## src/rtl/m68k_bus_pkg.sv

```systemverilog
// Shared encodings for the 68000 bus master: sizes, error codes, strobe levels and FSM states.
package m68k_bus_pkg;

    localparam logic [1:0] SIZE_BYTE   = 2'b00;
    localparam logic [1:0] SIZE_WORD   = 2'b01;
    localparam logic [1:0] SIZE_LONG   = 2'b10;

    localparam logic [1:0] ERR_OK      = 2'b00;
    localparam logic [1:0] ERR_ADDR    = 2'b01;
    localparam logic [1:0] ERR_BUS     = 2'b10;
    localparam logic [1:0] ERR_TIMEOUT = 2'b11;

    localparam logic DS_ON     = 1'b0;
    localparam logic DS_OFF    = 1'b1;
    localparam logic AS_STROBE = 1'b0;
    localparam logic AS_OFF    = 1'b1;
    localparam logic RW_READ   = 1'b1;
    localparam logic RW_WRITE  = 1'b0;

    typedef enum logic [2:0] {
        ST_IDLE,
        ST_SETUP,
        ST_STROBE,
        ST_WAIT,
        ST_END,
        ST_DONE
    } state_e;

    // Bus word for the current transfer; a long sends its high half first.
    function automatic logic [15:0] write_lane(logic [31:0] wdata, logic [1:0] size, logic second);
        if (size == SIZE_BYTE)
            return {wdata[7:0], wdata[7:0]};
        else if (size == SIZE_LONG && !second)
            return wdata[31:16];
        else
            return wdata[15:0];
    endfunction

endpackage

```

## src/rtl/m68k_bus_if.sv

```systemverilog
// Core request/response channel plus the external 68000 pin group.
interface m68k_bus_if;
    logic        req_valid;
    logic        req_ready;
    logic        req_rw;
    logic [1:0]  req_size;
    logic [23:0] req_addr;
    logic [31:0] req_wdata;
    logic [2:0]  req_fc;
    logic        done;
    logic [1:0]  err;
    logic [31:0] rdata;
    logic [22:0] A;
    logic        AS;
    logic        UDS;
    logic        LDS;
    logic        RW;
    logic [15:0] D_OUT;
    logic        D_OE;
    logic [15:0] D_IN;
    logic        DTACK;
    logic        BERR;
    logic [2:0]  FC;

    modport master (
        input  req_valid, req_rw, req_size, req_addr, req_wdata, req_fc, D_IN, DTACK, BERR,
        output req_ready, done, err, rdata, A, AS, UDS, LDS, RW, D_OUT, D_OE, FC
    );

    modport slave (
        output req_valid, req_rw, req_size, req_addr, req_wdata, req_fc, D_IN, DTACK, BERR,
        input  req_ready, done, err, rdata, A, AS, UDS, LDS, RW, D_OUT, D_OE, FC
    );
endinterface

```

## src/rtl/m68k_bus_watchdog.sv

```systemverilog
// WAIT-state watchdog: cleared on strobe, counts cycles with no response, saturates at TIMEOUT.
module m68k_bus_watchdog #(
    parameter int TIMEOUT = 255
) (
    input  logic CLK,
    input  logic RESET,
    input  logic clear,
    input  logic enable,
    output logic expire
);
    localparam int CW = (TIMEOUT > 0) ? $clog2(TIMEOUT + 1) : 1;

    logic [CW-1:0] cnt_q, cnt_d;

    always_comb begin
        cnt_d = cnt_q;
        if (clear)
            cnt_d = '0;
        else if (enable && cnt_q != CW'(TIMEOUT))
            cnt_d = cnt_q + 1'b1;
    end

    always_ff @(posedge CLK) begin
        if (RESET)
            cnt_q <= '0;
        else
            cnt_q <= cnt_d;
    end

    // Fires on the idle cycle whose increment would reach TIMEOUT.
    generate
        if (TIMEOUT == 0) begin : g_off
            assign expire = 1'b0;
        end else begin : g_on
            assign expire = enable && (cnt_q == CW'(TIMEOUT - 1));
        end
    endgenerate
endmodule

```

## src/rtl/m68k_bus_unit.sv

```systemverilog
// 68000 asynchronous-bus master: turns byte/word/long requests into AS/DS/DTACK bus cycles.
module m68k_bus_unit #(
    parameter int TIMEOUT     = 255,
    parameter int SETUP_CYC   = 1,
    parameter int RECOVER_CYC = 1
) (
    input logic      CLK,
    input logic      RESET,
    m68k_bus_if.master bus
);
    import m68k_bus_pkg::*;

    localparam logic [7:0] SETUP_LAST   = 8'(SETUP_CYC - 1);
    localparam logic [7:0] RECOVER_LAST = 8'(RECOVER_CYC - 1);

    state_e      state_q, state_d;
    logic [7:0]  cyc_q, cyc_d;
    logic [23:0] addr_q, addr_d;
    logic        rw_q, rw_d;
    logic [1:0]  size_q, size_d;
    logic [31:0] wdata_q, wdata_d;
    logic [2:0]  fc_q, fc_d;
    logic        second_q, second_d;
    logic [1:0]  err_acc_q, err_acc_d;
    logic [31:0] rbuf_q, rbuf_d;
    logic        as_q, as_d, uds_q, uds_d, lds_q, lds_d, doe_q, doe_d;
    logic        done_q, done_d;
    logic [1:0]  err_q, err_d;
    logic [31:0] rdata_q, rdata_d;
    logic        wd_clear, wd_en, wd_expire, strobing;

    assign wd_clear = (state_q == ST_STROBE);
    assign wd_en    = (state_q == ST_WAIT) && !bus.BERR && !bus.DTACK;

    m68k_bus_watchdog #(.TIMEOUT(TIMEOUT)) u_wd (
        .CLK    (CLK),
        .RESET  (RESET),
        .clear  (wd_clear),
        .enable (wd_en),
        .expire (wd_expire)
    );

    always_comb begin
        state_d   = state_q;
        cyc_d     = cyc_q;
        addr_d    = addr_q;
        rw_d      = rw_q;
        size_d    = size_q;
        wdata_d   = wdata_q;
        fc_d      = fc_q;
        second_d  = second_q;
        err_acc_d = err_acc_q;
        rbuf_d    = rbuf_q;
        done_d    = 1'b0;
        err_d     = err_q;
        rdata_d   = rdata_q;
        case (state_q)
            ST_IDLE: if (bus.req_valid) begin
                addr_d    = bus.req_addr;
                rw_d      = bus.req_rw;
                size_d    = (bus.req_size == 2'b11) ? SIZE_WORD : bus.req_size;
                wdata_d   = bus.req_wdata;
                fc_d      = bus.req_fc;
                second_d  = 1'b0;
                cyc_d     = '0;
                if (size_d != SIZE_BYTE && bus.req_addr[0]) begin
                    err_acc_d = ERR_ADDR;
                    state_d   = ST_DONE;
                end else begin
                    err_acc_d = ERR_OK;
                    state_d   = ST_SETUP;
                end
            end
            ST_SETUP: begin
                cyc_d = cyc_q + 8'd1;
                if (cyc_q == SETUP_LAST) begin
                    cyc_d   = '0;
                    state_d = ST_STROBE;
                end
            end
            ST_STROBE: state_d = ST_WAIT;
            ST_WAIT: begin
                if (bus.BERR) begin
                    err_acc_d = ERR_BUS;
                    state_d   = ST_END;
                end else if (bus.DTACK) begin
                    if (rw_q == RW_READ) begin
                        if (size_q == SIZE_BYTE)
                            rbuf_d = {24'd0, addr_q[0] ? bus.D_IN[7:0] : bus.D_IN[15:8]};
                        else if (size_q == SIZE_LONG && !second_q)
                            rbuf_d = {bus.D_IN, 16'd0};
                        else if (size_q == SIZE_LONG)
                            rbuf_d = {rbuf_q[31:16], bus.D_IN};
                        else
                            rbuf_d = {16'd0, bus.D_IN};
                    end
                    state_d = ST_END;
                end else if (wd_expire) begin
                    err_acc_d = ERR_TIMEOUT;
                    state_d   = ST_END;
                end
            end
            ST_END: begin
                cyc_d = cyc_q + 8'd1;
                if (cyc_q == RECOVER_LAST) begin
                    cyc_d = '0;
                    // A failed first half of a long never runs its second half.
                    if (size_q == SIZE_LONG && !second_q && err_acc_q == ERR_OK) begin
                        second_d = 1'b1;
                        addr_d   = addr_q + 24'd2;
                        state_d  = ST_SETUP;
                    end else begin
                        state_d  = ST_DONE;
                    end
                end
            end
            ST_DONE: begin
                done_d  = 1'b1;
                err_d   = err_acc_q;
                rdata_d = rbuf_q;
                state_d = ST_IDLE;
            end
            default: state_d = ST_IDLE;
        endcase

        // Strobes and D_OE are registered from the next state so they change cleanly on edges.
        strobing = (state_d == ST_STROBE) || (state_d == ST_WAIT);
        as_d     = strobing ? AS_STROBE : AS_OFF;
        uds_d    = (strobing && (size_d != SIZE_BYTE || !addr_d[0])) ? DS_ON : DS_OFF;
        lds_d    = (strobing && (size_d != SIZE_BYTE ||  addr_d[0])) ? DS_ON : DS_OFF;
        doe_d    = (strobing || state_d == ST_SETUP) && (rw_d == RW_WRITE);
    end

    always_ff @(posedge CLK) begin
        if (RESET) begin
            state_q   <= ST_IDLE;
            cyc_q     <= '0;
            addr_q    <= '0;
            rw_q      <= RW_READ;
            size_q    <= SIZE_BYTE;
            wdata_q   <= '0;
            fc_q      <= '0;
            second_q  <= 1'b0;
            err_acc_q <= ERR_OK;
            rbuf_q    <= '0;
            as_q      <= AS_OFF;
            uds_q     <= DS_OFF;
            lds_q     <= DS_OFF;
            doe_q     <= 1'b0;
            done_q    <= 1'b0;
            err_q     <= ERR_OK;
            rdata_q   <= '0;
        end else begin
            state_q   <= state_d;
            cyc_q     <= cyc_d;
            addr_q    <= addr_d;
            rw_q      <= rw_d;
            size_q    <= size_d;
            wdata_q   <= wdata_d;
            fc_q      <= fc_d;
            second_q  <= second_d;
            err_acc_q <= err_acc_d;
            rbuf_q    <= rbuf_d;
            as_q      <= as_d;
            uds_q     <= uds_d;
            lds_q     <= lds_d;
            doe_q     <= doe_d;
            done_q    <= done_d;
            err_q     <= err_d;
            rdata_q   <= rdata_d;
        end
    end

    assign bus.req_ready = (state_q == ST_IDLE);
    assign bus.done      = done_q;
    assign bus.err       = err_q;
    assign bus.rdata     = rdata_q;
    assign bus.A         = addr_q[23:1];
    assign bus.AS        = as_q;
    assign bus.UDS       = uds_q;
    assign bus.LDS       = lds_q;
    assign bus.RW        = (state_q inside {ST_SETUP, ST_STROBE, ST_WAIT, ST_END}) ? rw_q : RW_READ;
    assign bus.D_OUT     = write_lane(wdata_q, size_q, second_q);
    assign bus.D_OE      = doe_q;
    assign bus.FC        = fc_q;
endmodule
```

## src/flat_wrapper.sv

```systemverilog
// flat-port wrapper written by rule: the top's interface ports become plain ports
module m68k_bus_unit_flat import m68k_bus_pkg::*;
#(
    parameter int TIMEOUT     = 255,
    parameter int SETUP_CYC   = 1,
    parameter int RECOVER_CYC = 1
)
  (CLK, RESET, bus_req_valid, bus_req_rw, bus_req_size, bus_req_addr, bus_req_wdata, bus_req_fc, bus_D_IN, bus_DTACK, bus_BERR, bus_req_ready, bus_done, bus_err, bus_rdata, bus_A, bus_AS, bus_UDS, bus_LDS, bus_RW, bus_D_OUT, bus_D_OE, bus_FC);
  m68k_bus_if bus_i ();
  input logic CLK;
  input logic RESET;
  input wire logic [$bits(bus_i.req_valid)-1:0] bus_req_valid;
  input wire logic [$bits(bus_i.req_rw)-1:0] bus_req_rw;
  input wire logic [$bits(bus_i.req_size)-1:0] bus_req_size;
  input wire logic [$bits(bus_i.req_addr)-1:0] bus_req_addr;
  input wire logic [$bits(bus_i.req_wdata)-1:0] bus_req_wdata;
  input wire logic [$bits(bus_i.req_fc)-1:0] bus_req_fc;
  input wire logic [$bits(bus_i.D_IN)-1:0] bus_D_IN;
  input wire logic [$bits(bus_i.DTACK)-1:0] bus_DTACK;
  input wire logic [$bits(bus_i.BERR)-1:0] bus_BERR;
  output wire logic [$bits(bus_i.req_ready)-1:0] bus_req_ready;
  output wire logic [$bits(bus_i.done)-1:0] bus_done;
  output wire logic [$bits(bus_i.err)-1:0] bus_err;
  output wire logic [$bits(bus_i.rdata)-1:0] bus_rdata;
  output wire logic [$bits(bus_i.A)-1:0] bus_A;
  output wire logic [$bits(bus_i.AS)-1:0] bus_AS;
  output wire logic [$bits(bus_i.UDS)-1:0] bus_UDS;
  output wire logic [$bits(bus_i.LDS)-1:0] bus_LDS;
  output wire logic [$bits(bus_i.RW)-1:0] bus_RW;
  output wire logic [$bits(bus_i.D_OUT)-1:0] bus_D_OUT;
  output wire logic [$bits(bus_i.D_OE)-1:0] bus_D_OE;
  output wire logic [$bits(bus_i.FC)-1:0] bus_FC;
  assign bus_i.req_valid = bus_req_valid;
  assign bus_i.req_rw = bus_req_rw;
  assign bus_i.req_size = bus_req_size;
  assign bus_i.req_addr = bus_req_addr;
  assign bus_i.req_wdata = bus_req_wdata;
  assign bus_i.req_fc = bus_req_fc;
  assign bus_i.D_IN = bus_D_IN;
  assign bus_i.DTACK = bus_DTACK;
  assign bus_i.BERR = bus_BERR;
  assign bus_req_ready = bus_i.req_ready;
  assign bus_done = bus_i.done;
  assign bus_err = bus_i.err;
  assign bus_rdata = bus_i.rdata;
  assign bus_A = bus_i.A;
  assign bus_AS = bus_i.AS;
  assign bus_UDS = bus_i.UDS;
  assign bus_LDS = bus_i.LDS;
  assign bus_RW = bus_i.RW;
  assign bus_D_OUT = bus_i.D_OUT;
  assign bus_D_OE = bus_i.D_OE;
  assign bus_FC = bus_i.FC;
  m68k_bus_unit #(.TIMEOUT(TIMEOUT), .SETUP_CYC(SETUP_CYC), .RECOVER_CYC(RECOVER_CYC)) u_core (.CLK(CLK), .RESET(RESET), .bus(bus_i));
endmodule
```

## config.mk

```make
export PLATFORM = ihp-sg13g2
export DESIGN_NAME = m68k_bus_unit_flat
export DESIGN_NICKNAME = d
export VERILOG_FILES = /design/src/rtl/m68k_bus_pkg.sv /design/src/rtl/m68k_bus_if.sv /design/src/rtl/m68k_bus_watchdog.sv /design/src/rtl/m68k_bus_unit.sv /design/src/flat_wrapper.sv
export SDC_FILE = /design/constraint.sdc
export NUM_CORES = 1
export LEC_CHECK = 0
export BUFFER_PORTS_ARGS = -buffer_cell sg13g2_buf_4
export CAP_MARGIN = 5
export CORE_AREA = 30 30 194 197
export DETAILED_ROUTE_END_ITERATION = 12
export DIE_AREA = 0 0 224 227
export GPL_ROUTABILITY_DRIVEN = 0
export PLACE_DENSITY_LB_ADDON = 0.1
export SETUP_SLACK_MARGIN = 0.2
export SLEW_MARGIN = 20
export SYNTH_ARGS = -nofsm -noshare
export SYNTH_HDL_FRONTEND = slang
export SYNTH_HIERARCHICAL = 1
export SYNTH_SLANG_ARGS = --single-unit
```

## constraint.sdc

```tcl
create_clock -name CLK -period 1.5 [get_ports CLK]
set_input_delay 0.45 -clock CLK [delete_from_list [all_inputs] [get_ports CLK]]
set_output_delay 0.45 -clock CLK [all_outputs]
set_load 0.02 [all_outputs]
```

Word level (Yosys, flattened, before mapping). Cells that the tools add are included.

Add/subtract/negate cells: 3. Equal/unequal tests: 18. Mux-type cells: 42. Bitwise operators: 2. Reductions and logical operators: 36.

Operators by type and width (number): $mux 32 (3); $mux 24 (3); $pmux 24 s2 (1); $mux 16 (2); $add 24x2->24 const B (1); $mux 3 (8); $mux 8 (3); $add 8x1->8 const B (2); $pmux 8 s2 (1); $pmux 3 s5 (1); $mux 2 (7); $eq 3x2->1 const B (4); $reduce_and 4->1 (3); $mux 1 (11); $logic_and 1x1->1 (10); $reduce_bool 2->1 (5); $eq 8x8->1 const B (1); $logic_not 8->1 (1); $ne 8x8->1 const B (1); $eq 3x1->1 const B (2); $eq 3x3->1 const B (2); $ne 3x3->1 const B (2); $reduce_and 5->1 (1); $eq 2x2->1 const B (2); 13 further kinds (24).

Register bits: 155. Input bits: 83. Output and inout port bits: 83. Word-level logic and storage cells: 121.

Logic depth before layout (Yosys ltp). Gate-level depths: netlist (run 1).

Depth after elaboration: 12. Mapped depth: 11.

Hierarchy. The synthesis (run 1) kept the hierarchy.

By module, submodules not included: m68k_bus_unit (times used 1, cells each 880, area each 13935.2 µm²); m68k_bus_watchdog (times used 1, cells each 49, area each 774.7 µm²).

Worst setup path before layout (run 1). Ideal clock, no wire load.

Path type: flip-flop to output port. From: register u_core.size_q[1]. To: output port bus_D_OUT[0]. Arrival: 0.930 ns. Data required time: 1.050 ns. Path slack: 0.120 ns. Stages on the path, launching flop included: 7. Buffers on the path: 3. Cell sequence: dfrbpq_1 > buf_8 > nor2b_1 > buf_2 > nor2b_2 > buf_4 > mux2_1.

Cells in the longest elaborated chain, start to end: 4. Elaborated cells on any way between the ends: 5. Those cells by class: eq/ne: 1; mux: 2; reduce/logical: 2.

Ends and longest elaborated chain: from (decl) (RTL line m68k_bus_unit.sv:20) `logic [1:0] size_q, size_d;`; from (signal assigned) (RTL line m68k_bus_unit.sv:158) `size_q <= size_d;`; $eq 2x2->1 (RTL line m68k_bus_pkg.sv:33) `else if (size == SIZE_LONG && !second)`; $logic_and 1x1->1 (RTL line m68k_bus_pkg.sv:33); $mux 16 (RTL line m68k_bus_pkg.sv:33); $mux 16 (*) (RTL line m68k_bus_pkg.sv:31) `if (size == SIZE_BYTE)`; to (decl) (RTL line flat_wrapper.sv:30) `output wire logic [$bits(bus_i.D_OUT)-1:0] bus_D_OUT;`.

Mark *: on every way between the ends. The rest lies on a longest branch, timed or not.

Final worst setup path (run 1).
From: register u_core.size_q[1]. To: output port bus_D_OUT[2].

The elaborated chain is that of the path after synthesis.

==> qor.log, run 1 <==
qor: outcome.status finished, violations left
qor: outcome.violated_checks fanout limit, setup timing
qor: route.vias 7895
qor: placement.dpl-instance-area 0.0182 mm2
qor: global_route.grt_first_pass_wirelength 53.3 mm
qor: finish.layout.nets 1446
qor: yosys.synth.lib_cells_used.distinct 36
qor: finish.syn2layout_area_growth 43.0%
qor: worst_setup_path.path_buf_inv 2
qor: sta.final.setup.worst_slack -0.204 ns
qor: route.ant_nets 0
qor: worst_setup_path.worstPathMaxFanout 5
qor: floorplan.start_util 54.0%
qor: clock_network.cts_max_level 5
qor: route.routed_wire_length_per_instance 26.2 um
qor: finish.final_cell_area 0.0210 mm2
qor: run.max_cap_violations 0
qor: yosys.yosys_most_used_dff dfrbpq_1
qor: global_route.first_global_vias 7781
qor: finish.post_route_cells_drive_above_1_share 26.6%
qor: sta.finalClockSkew 0.00617 ns
qor: floorplan.dieHeight 227 um
qor: clock_network.tritoncts.num_buffers 49
qor: floorplan.die-width 224 um
qor: yosys.postSynthAreaPerCell 15.8 um2
qor: route.route.detailed.drc 0
qor: finish.antenna_cells 0
qor: sta.timing.final.crit_period 1.70 ns
qor: clock_network.clock_tree.buffer_depth 3
qor: worst_setup_path.cp.required 1.05 ns
qor: floorplan.core_region_area 0.0272 mm2
qor: finish.final_layout_fill_cell_count 1181
qor: route.dr.first_iter.drc_count 511
qor: clock_network.clock-sinks 155
qor: sta.hold_violations 0
qor: global_route.antenna_found_initial 0
qor: global_route.track_usage 8.99%
qor: route.drt_pass1_iterations 5
qor: global_route.grt_start_max_net_pins 17
qor: sta.grt_setup_unrepaired true
qor: worst_setup_path.timing.setup.critical_path_class reg -> out
qor: sta.timing_max_transition_violations_final 0
qor: power.leakagePower 556 nW
qor: yosys.gate_count_post_synth 929
qor: yosys.yosysWarningCount 5
qor: yosys.synth.cells.most_frequent nand2_1, dfrbpq_1, a21oi_1
qor: sta.max_slew.worst_pin.slew 0.291 ns
qor: finish.postLayoutCoreUtil 77.3%
qor: yosys.yosys-top-cells-area dfrbpq_1, nand2_1, a21oi_1, buf_1, nor2_1
qor: worst_setup_path.category_of_the_worst_setup_path_capture_point primary output
qor: clock_network.clk_pin_slew_worst_paths 0.03 ns
qor: worst_setup_path.worst_ep_arrival_time 1.25 ns
qor: clock_network.clkLatencyLatePin 0.37 ns
qor: global_route.grt_remaining_overflow 0
qor: sta.maxClockFrequency 0.587 GHz
qor: yosys.yosys_register_bits 155
qor: floorplan.top_level_ports 166
qor: worst_setup_path.timing.critical_path.from_type register
qor: placement.port_buffers 165
qor: worst_setup_path.crit_path_frequent_cell nor2b_2
qor: worst_setup_path.cp_top_family simple AND/OR/NAND/NOR gates
qor: hold_path.worst_hold_path_type in -> reg
qor: placement.post-place-ws 0.0123 ns
qor: yosys.netlist_area 0.0147 mm2
qor: power.pwr_density_cell 578 mW/mm2
qor: clock_network.tritoncts_clock_tree done
qor: floorplan.die_area 0.0508 mm2
qor: floorplan.fp-row-count 44
qor: worst_setup_path.crit_path_cell_trace nor2b_2 -> nor2b_2 -> buf_8 -> mux2_2 -> buf_4
qor: route.number_of_vias_per_cell 5.78
qor: sta.period_share 114%
qor: yosys.synthDominantAreaCellType dfrbpq_1
qor: yosys.yosysSeqAreaShare 51.6%
qor: route.totalWireLength 35.8 mm
qor: sta.worst_slew_margin_rel 88.4%
qor: yosys.synth_most_common_cell nand2_1
qor: worst_setup_path.worst-r2r-setup-slack -0.15 ns
qor: worst_setup_path.critPathSlowestCell dfrbpq_2
qor: power.design_power_total 0.0122 W
qor: sta.timing.final.setup_violations 41
qor: power.peakVddDrop 11.2 mV
qor: placement.dpl.hpwl 26.9 mm
qor: yosys.netlist.area_leader.share 51.6%
qor: sta.fanout_violations 1
qor: floorplan.tap_cell_instance_count 0
qor: clock_network.root_buffer buf_8
qor: worst_setup_path.critical-path-max-stage-delay 0.18 ns
## placed cells by master, fill, tap and decap left out, types with 6 or more instances in the layout
master	instances
or2_1	8
nand3_1	26
buf_1	88
nor4_2	6
a22oi_1	31
inv_1	26
buf_4	171
a221oi_1	15
nor2_2	6
nor3_2	6
nor2_1	61
a21oi_1	116
tiehi	155
nand2_2	17
nand4_1	10
nand2_1	170
a21oi_2	12
o21ai_1	49
dfrbpq_2	6
and2_1	26
buf_2	31
nor3_1	21
mux2_2	8
buf_16	22
buf_8	69
nor4_1	14
dfrbpq_1	149
## worst min-delay path, cell delays in order
cell,delay [ns]
buf_4,0.06
nand2_2,0.03
a21oi_1,0.05
## state kept, by name, summed over array words and instances, names as in the netlist
name,cells
u_core/bus.rdata,32
u_core/rbuf_q,32
u_core/wdata_q,32
u_core/addr_q,24
u_core/cyc_q,8
u_core/u_wd/cnt_q,8
u_core/bus.FC,3
u_core/state_q,3
u_core/bus.err,2
u_core/err_acc_q,2
u_core/size_q,2
u_core/bus.AS,1
u_core/bus.D_OE,1
u_core/bus.LDS,1
u_core/bus.UDS,1
u_core/bus.done,1
u_core/rw_q,1
u_core/second_q,1
## kinds of logic (layout without fill, tap and decap cells)
| logic type | after synthesis | after routing | synth area share, % |
|---|---|---|---|
| mux | 10 | 10 | 1.23 |
| xor+xnor | 6 | 6 | 0.592 |
| other cells | 2 | 155 | 0.0987 |
| buf+inv | 124 | 408 | 8.26 |
| flops | 155 | 155 | 51.6 |
| compound gates | 229 | 229 | 15.2 |
| simple gates | 403 | 403 | 23.0 |
## per-layer routing
layer	vias up	GRT usage (%)	routed length, um
Metal2	3649	22.3	18600
Metal4	4	0	1210
Metal3	224	14.5	16000
Metal5	-	0	28
Metal1	4018	-	-
## power by group
group	total [W]	switching, W	internal [W]
Clock	0.00457	0.00140	0.00317
Combinational	0.00167	0.000812	0.000862
Sequential	0.00592	0.0000923	0.00583
Total	0.0122	0.00230	0.00986
## metrics by stage
stage	setup TNS (ns)	hold WS, ns	instances
6_report	-4.75	0.254	1366
4_1_cts	-2.89	0.231	1337
3_3_place_gp	0	0.284	1261
5_1_grt	-7.44	0.229	1366
3_5_place_dp	0	0.285	1261
2_1_floorplan	0	0.267	1082
## cell type report
class	count	area, um2	area share [%]
Clock buffer	49	1500	7.15
Tie cell	155	1120	5.35
Timing Repair Buffer	332	4520	21.5
Inverter	22	125	0.595
Sequential cell	155	7600	36.1
Clock inverter	5	27.2	0.129
Multi-Input combinational cell	648	6130	29.1
## path summary, 6_finish.rpt
path,start,end,cells past startpoint
hold / removal,bus_req_wdata[1],u_core/wdata_q[1]$_SDFFE_PP0P_,3
setup / recovery,u_core/size_q[1]$_SDFF_PP0_,bus_D_OUT[2],5
setup reg to reg,u_core/size_q[1]$_SDFF_PP0_,u_core/addr_q[12]$_SDFFE_PP0P_,13
hold reg to reg,u_core/rbuf_q[12]$_SDFFE_PP0P_,u_core/rbuf_q[12]$_SDFFE_PP0P_,2
## what timing repair did
item | in CTS | in global routing
setup buffers | 22 | 29
hold buffers | 0 | 0
gates resized for setup | 54 | 105
pin swaps | 16 | 71
endpoints found under the setup margin | 91 | 114
No activity file was read; power rests on OpenSTA's default activity.
==> run 2, diff against run 1 <==
--- a/config.mk
+++ b/config.mk
@@ -13,7 +13,7 @@
 export GPL_ROUTABILITY_DRIVEN = 0
 export PLACE_DENSITY_LB_ADDON = 0.1
 export SETUP_SLACK_MARGIN = 0.2
-export SLEW_MARGIN = 20
+export SKIP_LAST_GASP = 1
 export SYNTH_ARGS = -nofsm -noshare
 export SYNTH_HDL_FRONTEND = slang
 export SYNTH_HIERARCHICAL = 1
==> run 2 against run 1 <==
Against the previous run: highest routed layer unchanged; the run still ends with fanout limit, setup timing unresolved; register-to-register slack improved by 0.02 ns; clock skew about the same; maximum frequency increased by 0.43%; critical path type unchanged.
==> qor.log, run 2 (synthesis gave the netlist of run 1 again) <==
qor: power.pwr_density_cell 580 mW/mm2
qor: sta.timing.final.crit_period 1.70 ns
qor: global_route.grt_first_pass_wirelength 53.3 mm
qor: worst_setup_path.worst-r2r-setup-slack -0.13 ns
qor: placement.dpl.hpwl 26.9 mm
qor: route.routed_wire_length_per_instance 26.0 um
qor: route.metal3RoutedLength 16.0 mm
qor: finish.postLayoutCoreUtil 76.5%
qor: clock_network.clk_pin_slew_worst_paths 0.03 ns
qor: floorplan.die_area 0.0508 mm2
qor: worst_setup_path.worst_ep_arrival_time 1.25 ns
qor: floorplan.start_util 54.0%
qor: clock_network.root_buffer buf_8
qor: sta.finalClockSkew 0.00609 ns
qor: floorplan.tap_cell_instance_count 0
qor: sta.maxClockFrequency 0.589 GHz
qor: worst_setup_path.cp.required 1.05 ns
qor: worst_setup_path.crit_path_cell_trace nor2b_2 -> nor2b_2 -> buf_8 -> mux2_2 -> buf_4
qor: global_route.track_usage 8.99%
qor: clock_network.cts_hold_repair.buffers 0
qor: power.cellInternalPower 0.00978 W
qor: route.routedLengthmetal2 18.5 mm
qor: finish.most-common-layout-cells buf_4, nand2_1, tiehi
qor: clock_network.tritoncts.num_buffers 49
qor: sta.timing.final.setup_violations 40
qor: clock_network.cts_max_level 5
qor: worst_setup_path.category_of_the_worst_setup_path_capture_point primary output
qor: finish.syn2layout_area_growth 41.5%
qor: worst_setup_path.timing.setup.critical_path_class reg -> out
qor: finish.antenna_cells 0
qor: worst_setup_path.critPathSlowestCell dfrbpq_2
qor: route.route.detailed.drc 0
qor: route.ant_nets 0
qor: placement.port_buffers 165
qor: finish.final_cell_area 0.0208 mm2
qor: power.proportion_of_power_drawn_by_flip_flops_and_latches 49.1%
qor: placement.dpl-instance-area 0.0182 mm2
qor: floorplan.fp-row-count 44
qor: hold_path.worst_hold_path_type in -> reg
qor: finish.final-seq-area 0.00760 mm2
qor: power.leakagePower 559 nW
qor: route.vias 7828
qor: sta.hold_violations 0
qor: clock_network.clock_tree.buffer_depth 3
qor: power.peakVddDrop 11.0 mV
qor: outcome.violated_checks fanout limit, setup timing
qor: power.switching_share 18.9%
qor: sta.timing_max_transition_violations_final 0
qor: sta.period_share 113%
qor: clock_network.clock-sinks 155
qor: finish.post_route_cells_drive_above_1_share 26.0%
qor: route.detailroute.wirelength.metal4 989 um
qor: route.number_of_vias_per_cell 5.76
qor: clock_network.clkLatencyLatePin 0.37 ns
qor: finish.layout.nets 1440
qor: sta.max_slew.worst_pin.slew 0.296 ns
qor: global_route.first_global_vias 7789
qor: floorplan.die-width 224 um
qor: route.dr.first_iter.drc_count 479
qor: finish.final_layout_fill_cell_count 1218
qor: sta.grt_setup_unrepaired true
qor: global_route.grt_start_max_net_pins 17
qor: outcome.status finished, violations left
qor: worst_setup_path.timing.critical_path.from_type register
qor: global_route.antenna_found_initial 0
qor: worst_setup_path.crit_path_frequent_cell nor2b_2
qor: power.netSwitchingPower 0.00228 W
qor: global_route.grt_remaining_overflow 0
qor: sta.fanout_violations 1
qor: floorplan.core_region_area 0.0272 mm2
qor: sta.worst_slew_margin_rel 88.2%
qor: power.combinational_group_share_of_total_power 13.1%
qor: worst_setup_path.critical-path-max-stage-delay 0.18 ns
qor: clock_network.tritoncts_clock_tree done
qor: route.drt_pass1_iterations 4
qor: floorplan.dieHeight 227 um
qor: run.max_cap_violations 0
qor: route.totalWireLength 35.4 mm
qor: power.pwr-share-clk 37.8%
qor: floorplan.top_level_ports 166
qor: route.top_signal_layer_used Metal5
qor: finish.multi_input_comb_area 0.00610 mm2
qor: sta.final.setup.worst_slack -0.197 ns
qor: worst_setup_path.worstPathMaxFanout 5
[run 2: cell types whose count changed in the layout (fill, tap and decap cells not counted), moves of 2 or more]
cell	before	now
buf_16	22	19
buf_1	88	85
a21oi_2	12	9
buf_4	171	173
nand2_1	170	173
a21oi_1	116	119
buf_8	69	66
nand2_2	17	14
[run 2: power groups by stage]
stage	Sequential (W)	Combinational, W	Clock [W]
floorplan	0.00594	0.000772	0
global placement	0.00596	0.00119	0
detailed placement	0.00596	0.00120	0
CTS	0.00592	0.00132	0.00460
global route	0.00593	0.00170	0.00480
finish	0.00592	0.00158	0.00457
[run 2: worst paths after layout]
kind	depth (start not counted)	endpoint	from
setup / recovery	5	bus_D_OUT[2]	u_core/size_q[1]$_SDFF_PP0_
hold reg to reg	2	u_core/rbuf_q[12]$_SDFFE_PP0P_	u_core/rbuf_q[12]$_SDFFE_PP0P_
hold / removal	3	u_core/wdata_q[6]$_SDFFE_PP0P_	bus_req_wdata[6]
setup reg to reg	13	u_core/addr_q[12]$_SDFFE_PP0P_	u_core/size_q[1]$_SDFF_PP0_
[run 2: cell type report]
cell class / count / area share, %
tie cells: 155 / 5.40
repair buffers: 326 / 20.8
flip-flops and latches: 155 / 36.5
multi-input cells: 648 / 29.3
clock buffers: 49 / 7.23
inverters: 22 / 0.601
clock inverters: 5 / 0.131
[run 2: through the flow]
step	total power, W	setup WS [ns]	setup TNS [ns]	instances	hold slack, ns
after floorplan	0.00671	0.146	0	1082	0.267
after global placement	0.00714	0.0366	0	1261	0.284
after detailed placement	0.00716	0.0123	0	1261	0.285
after CTS	0.0118	-0.192	-2.91	1337	0.231
after global routing	0.0124	-0.252	-7.24	1360	0.227
final	0.0121	-0.197	-4.23	1360	0.253
[run 2: layer usage]
layer | global-route usage [%] | vias up
Metal5 | 0 | -
Metal2 | 22.3 | 3609
Metal1 | - | 4006
Metal4 | 0 | 4
Metal3 | 14.5 | 209
[run 2: worst max-delay path: cells and delay by family (launching register included)]
kind	cells	cell delay, ns
multiplexers	1	0.18
flip-flops	1	0.18
buffers and inverters	2	0.20
AND/OR/NAND/NOR	2	0.31
[run 2: what timing repair did]
item | CTS | global route
gates resized for setup | 41 | 100
endpoints found under the setup margin | 91 | 113
pin swaps | 9 | 62
setup buffers | 22 | 23
==> run 3, diff against run 2 <==
--- a/config.mk
+++ b/config.mk
@@ -12,7 +12,7 @@
 export DIE_AREA = 0 0 224 227
 export GPL_ROUTABILITY_DRIVEN = 0
 export PLACE_DENSITY_LB_ADDON = 0.1
-export SETUP_SLACK_MARGIN = 0.2
+export SETUP_SLACK_MARGIN = 0.02
 export SKIP_LAST_GASP = 1
 export SYNTH_ARGS = -nofsm -noshare
 export SYNTH_HDL_FRONTEND = slang
==> constraint.sdc (replaced) <==
create_clock -name CLK -period 1.8 [get_ports CLK]
set_input_delay 0.54 -clock CLK [delete_from_list [all_inputs] [get_ports CLK]]
set_output_delay 0.54 -clock CLK [all_outputs]
set_load 0.02 [all_outputs]
==> run 3 against run 2 <==
Against the previous run: the flow finishes with violations (fanout limit); sequential power shrank 17%; global-route usage shrank 0.24 points; sequential cell count unchanged; highest routed layer unchanged; die area unchanged; via count is 2.8% lower; clock power fell by 17%; wire length is 3.2% lower; combinational power shrank 38%.
==> qor.log, run 3 (synthesis gave the netlist of run 1 again) <==
qor: finish.most-common-layout-cells nand2_1, buf_4, tiehi
qor: clock_network.clock_tree.buffer_depth 3
qor: floorplan.core_region_area 0.0272 mm2
qor: placement.numPlacedInstances 1250
qor: placement.dpl.hpwl 27.1 mm
qor: sta.finalSetupTns 0 ns
qor: sta.fanout_violations 1
qor: clock_network.clock-sinks 155
qor: route.number_of_vias_per_cell 5.79
qor: finish.stdcell_count 1314
qor: worst_setup_path.category_of_the_worst_setup_path_capture_point primary output
qor: global_route.grt_first_pass_wirelength 51.5 mm
qor: run.max_cap_violations 0
qor: route.metal3RoutedLength 15.4 mm
qor: finish.multi_input_comb_area 0.00589 mm2
qor: clock_network.clk_pin_slew_worst_paths 0.03 ns
qor: global_route.antenna_found_initial 0
qor: sta.grt_setup_unrepaired true
qor: floorplan.top_level_ports 166
qor: floorplan.start_util 54.0%
qor: clock_network.tritoncts_clock_tree done
qor: sta.maxClockFrequency 0.579 GHz
qor: route.dr.first_iter.drc_count 474
qor: route.routedLengthmetal2 17.3 mm
qor: worst_setup_path.timing.setup.critical_path_class reg -> out
qor: floorplan.dieHeight 227 um
qor: worst_setup_path.crit_path_cell_trace nor2b_2 -> buf_2 -> buf_8 -> a22oi_1 -> o21ai_1 -> buf_4
qor: hold_path.worst_hold_path_type reg -> reg
qor: power.design_power_total 0.00973 W
qor: floorplan.fp-row-count 44
qor: finish.final_layout_fill_cell_count 1257
qor: route.route.detailed.drc 0
qor: floorplan.die-width 224 um
qor: finish.layout.cells.most_common nand2_1
qor: sta.max_slew.worst_pin.slew 0.390 ns
qor: route.vias 7610
qor: route.drt_pass1_iterations 5
qor: finish.antenna_cells 0
qor: floorplan.die_area 0.0508 mm2
qor: global_route.track_usage 8.75%
qor: route.detailroute.wirelength.metal4 1.57 mm
qor: route.routed_wire_length_per_instance 26.1 um
qor: global_route.grt_remaining_overflow 0
qor: clock_network.clkLatencyLatePin 0.37 ns
qor: finish.final-seq-area 0.00760 mm2
qor: worst_setup_path.worst_ep_arrival_time 1.19 ns
qor: clock_network.root_buffer buf_8
qor: sta.period_share 95.9%
qor: worst_setup_path.r2r.worst_path.cells 7
qor: power.pwr_density_cell 497 mW/mm2
qor: worst_setup_path.timing.critical_path.from_type register
qor: clock_network.cts_hold_repair.buffers 0
qor: worst_setup_path.critical-path-max-stage-delay 0.19 ns
qor: floorplan.tap_cell_instance_count 0
qor: sta.timing_max_transition_violations_final 0
qor: finish.layout.nets 1394
qor: global_route.first_global_vias 7584
qor: sta.timing.final.setup_violations 0
qor: finish.post_route_cells_drive_above_1_share 18.4%
qor: route.ant_nets 0
qor: sta.hold_violations 0
qor: finish.syn2layout_area_growth 33.1%
qor: sta.worst_slew_margin_rel 84.4%
qor: power.leakagePower 616 nW
qor: power.peakVddDrop 14.9 mV
qor: route.totalWireLength 34.3 mm
qor: worst_setup_path.critPathSlowestCell dfrbpq_2
qor: global_route.grt_start_max_net_pins 17
qor: placement.port_buffers 165
qor: worst_setup_path.cp.required 1.26 ns
qor: outcome.status finished, violations left
qor: clock_network.cts_max_level 5
qor: hold_path.min_path_cells 2
qor: sta.timing.final.crit_period 1.73 ns
qor: outcome.violated_checks fanout limit
qor: clock_network.tritoncts.num_buffers 49
qor: worst_setup_path.worstPathMaxFanout 8
qor: sta.finalClockSkew 0.00991 ns
run 3: worst max-delay path, delay by kind of cell, from the launching register on:
kind	cells	cell delay, ns
flops	1	0.19
compound gates	2	0.21
buf+inv	3	0.30
simple gates	1	0.11
run 3: worst paths after layout:
check / start / end / slack (ns)
hold / removal: u_core/bus.err[0]$_SDFFE_PP0P_ / u_core/bus.err[0]$_SDFFE_PP0P_ / 0.30
hold reg to reg: u_core/bus.err[0]$_SDFFE_PP0P_ / u_core/bus.err[0]$_SDFFE_PP0P_ / 0.30
setup / recovery: u_core/size_q[1]$_SDFF_PP0_ / bus_D_OUT[13] / 0.07
setup reg to reg: u_core/state_q[0]$_SDFF_PP0_ / u_core/rbuf_q[1]$_SDFFE_PP0P_ / 0.29
run 3: metrics by stage:
step / utilization (%) / hold slack (ns) / instance area (um2) / setup WS (ns)
6_report: 71.9 / 0.297 / 19600 / 0.0736
3_3_place_gp: 65.8 / 0.282 / 17900 / 0.158
3_5_place_dp: 65.8 / 0.286 / 17900 / 0.162
4_1_cts: 71.6 / 0.295 / 19500 / 0.0233
2_1_floorplan: - / 0.267 / 15800 / 0.330
5_1_grt: 71.9 / 0.307 / 19600 / -0.0125
run 3: cell type report:
type	count	share of cell area, %
Sequential cell	155	38.8
Multi-Input combinational cell	648	30.1
Timing Repair Buffer	280	16.9
Clock buffer	49	7.68
Tie cell	155	5.74
Inverter	22	0.621
Clock inverter	5	0.139
run 3: per-layer routing:
layer	global-route usage [%]	vias to the layer above	share of wire, %
Metal2	21.7	3478	50
Metal4	0.0685	6	4.6
Metal5	0	-	0.12
Metal3	14.0	235	45
Metal1	-	3891	-
run 3: repair_timing:
action | in CTS | in global routing
endpoints found under the setup margin | 16 | 21
pin swaps | 0 | 3
cloned | 0 | 0
setup buffers | 3 | 7
resized for setup | 6 | 6
run 3: power by group:
| group | total, W | switching (W) | internal [W] |
|---|---|---|---|
| registers | 0.00494 | 0.0000827 | 0.00486 |
| logic | 0.000972 | 0.000575 | 0.000396 |
| clock network | 0.00381 | 0.00117 | 0.00264 |
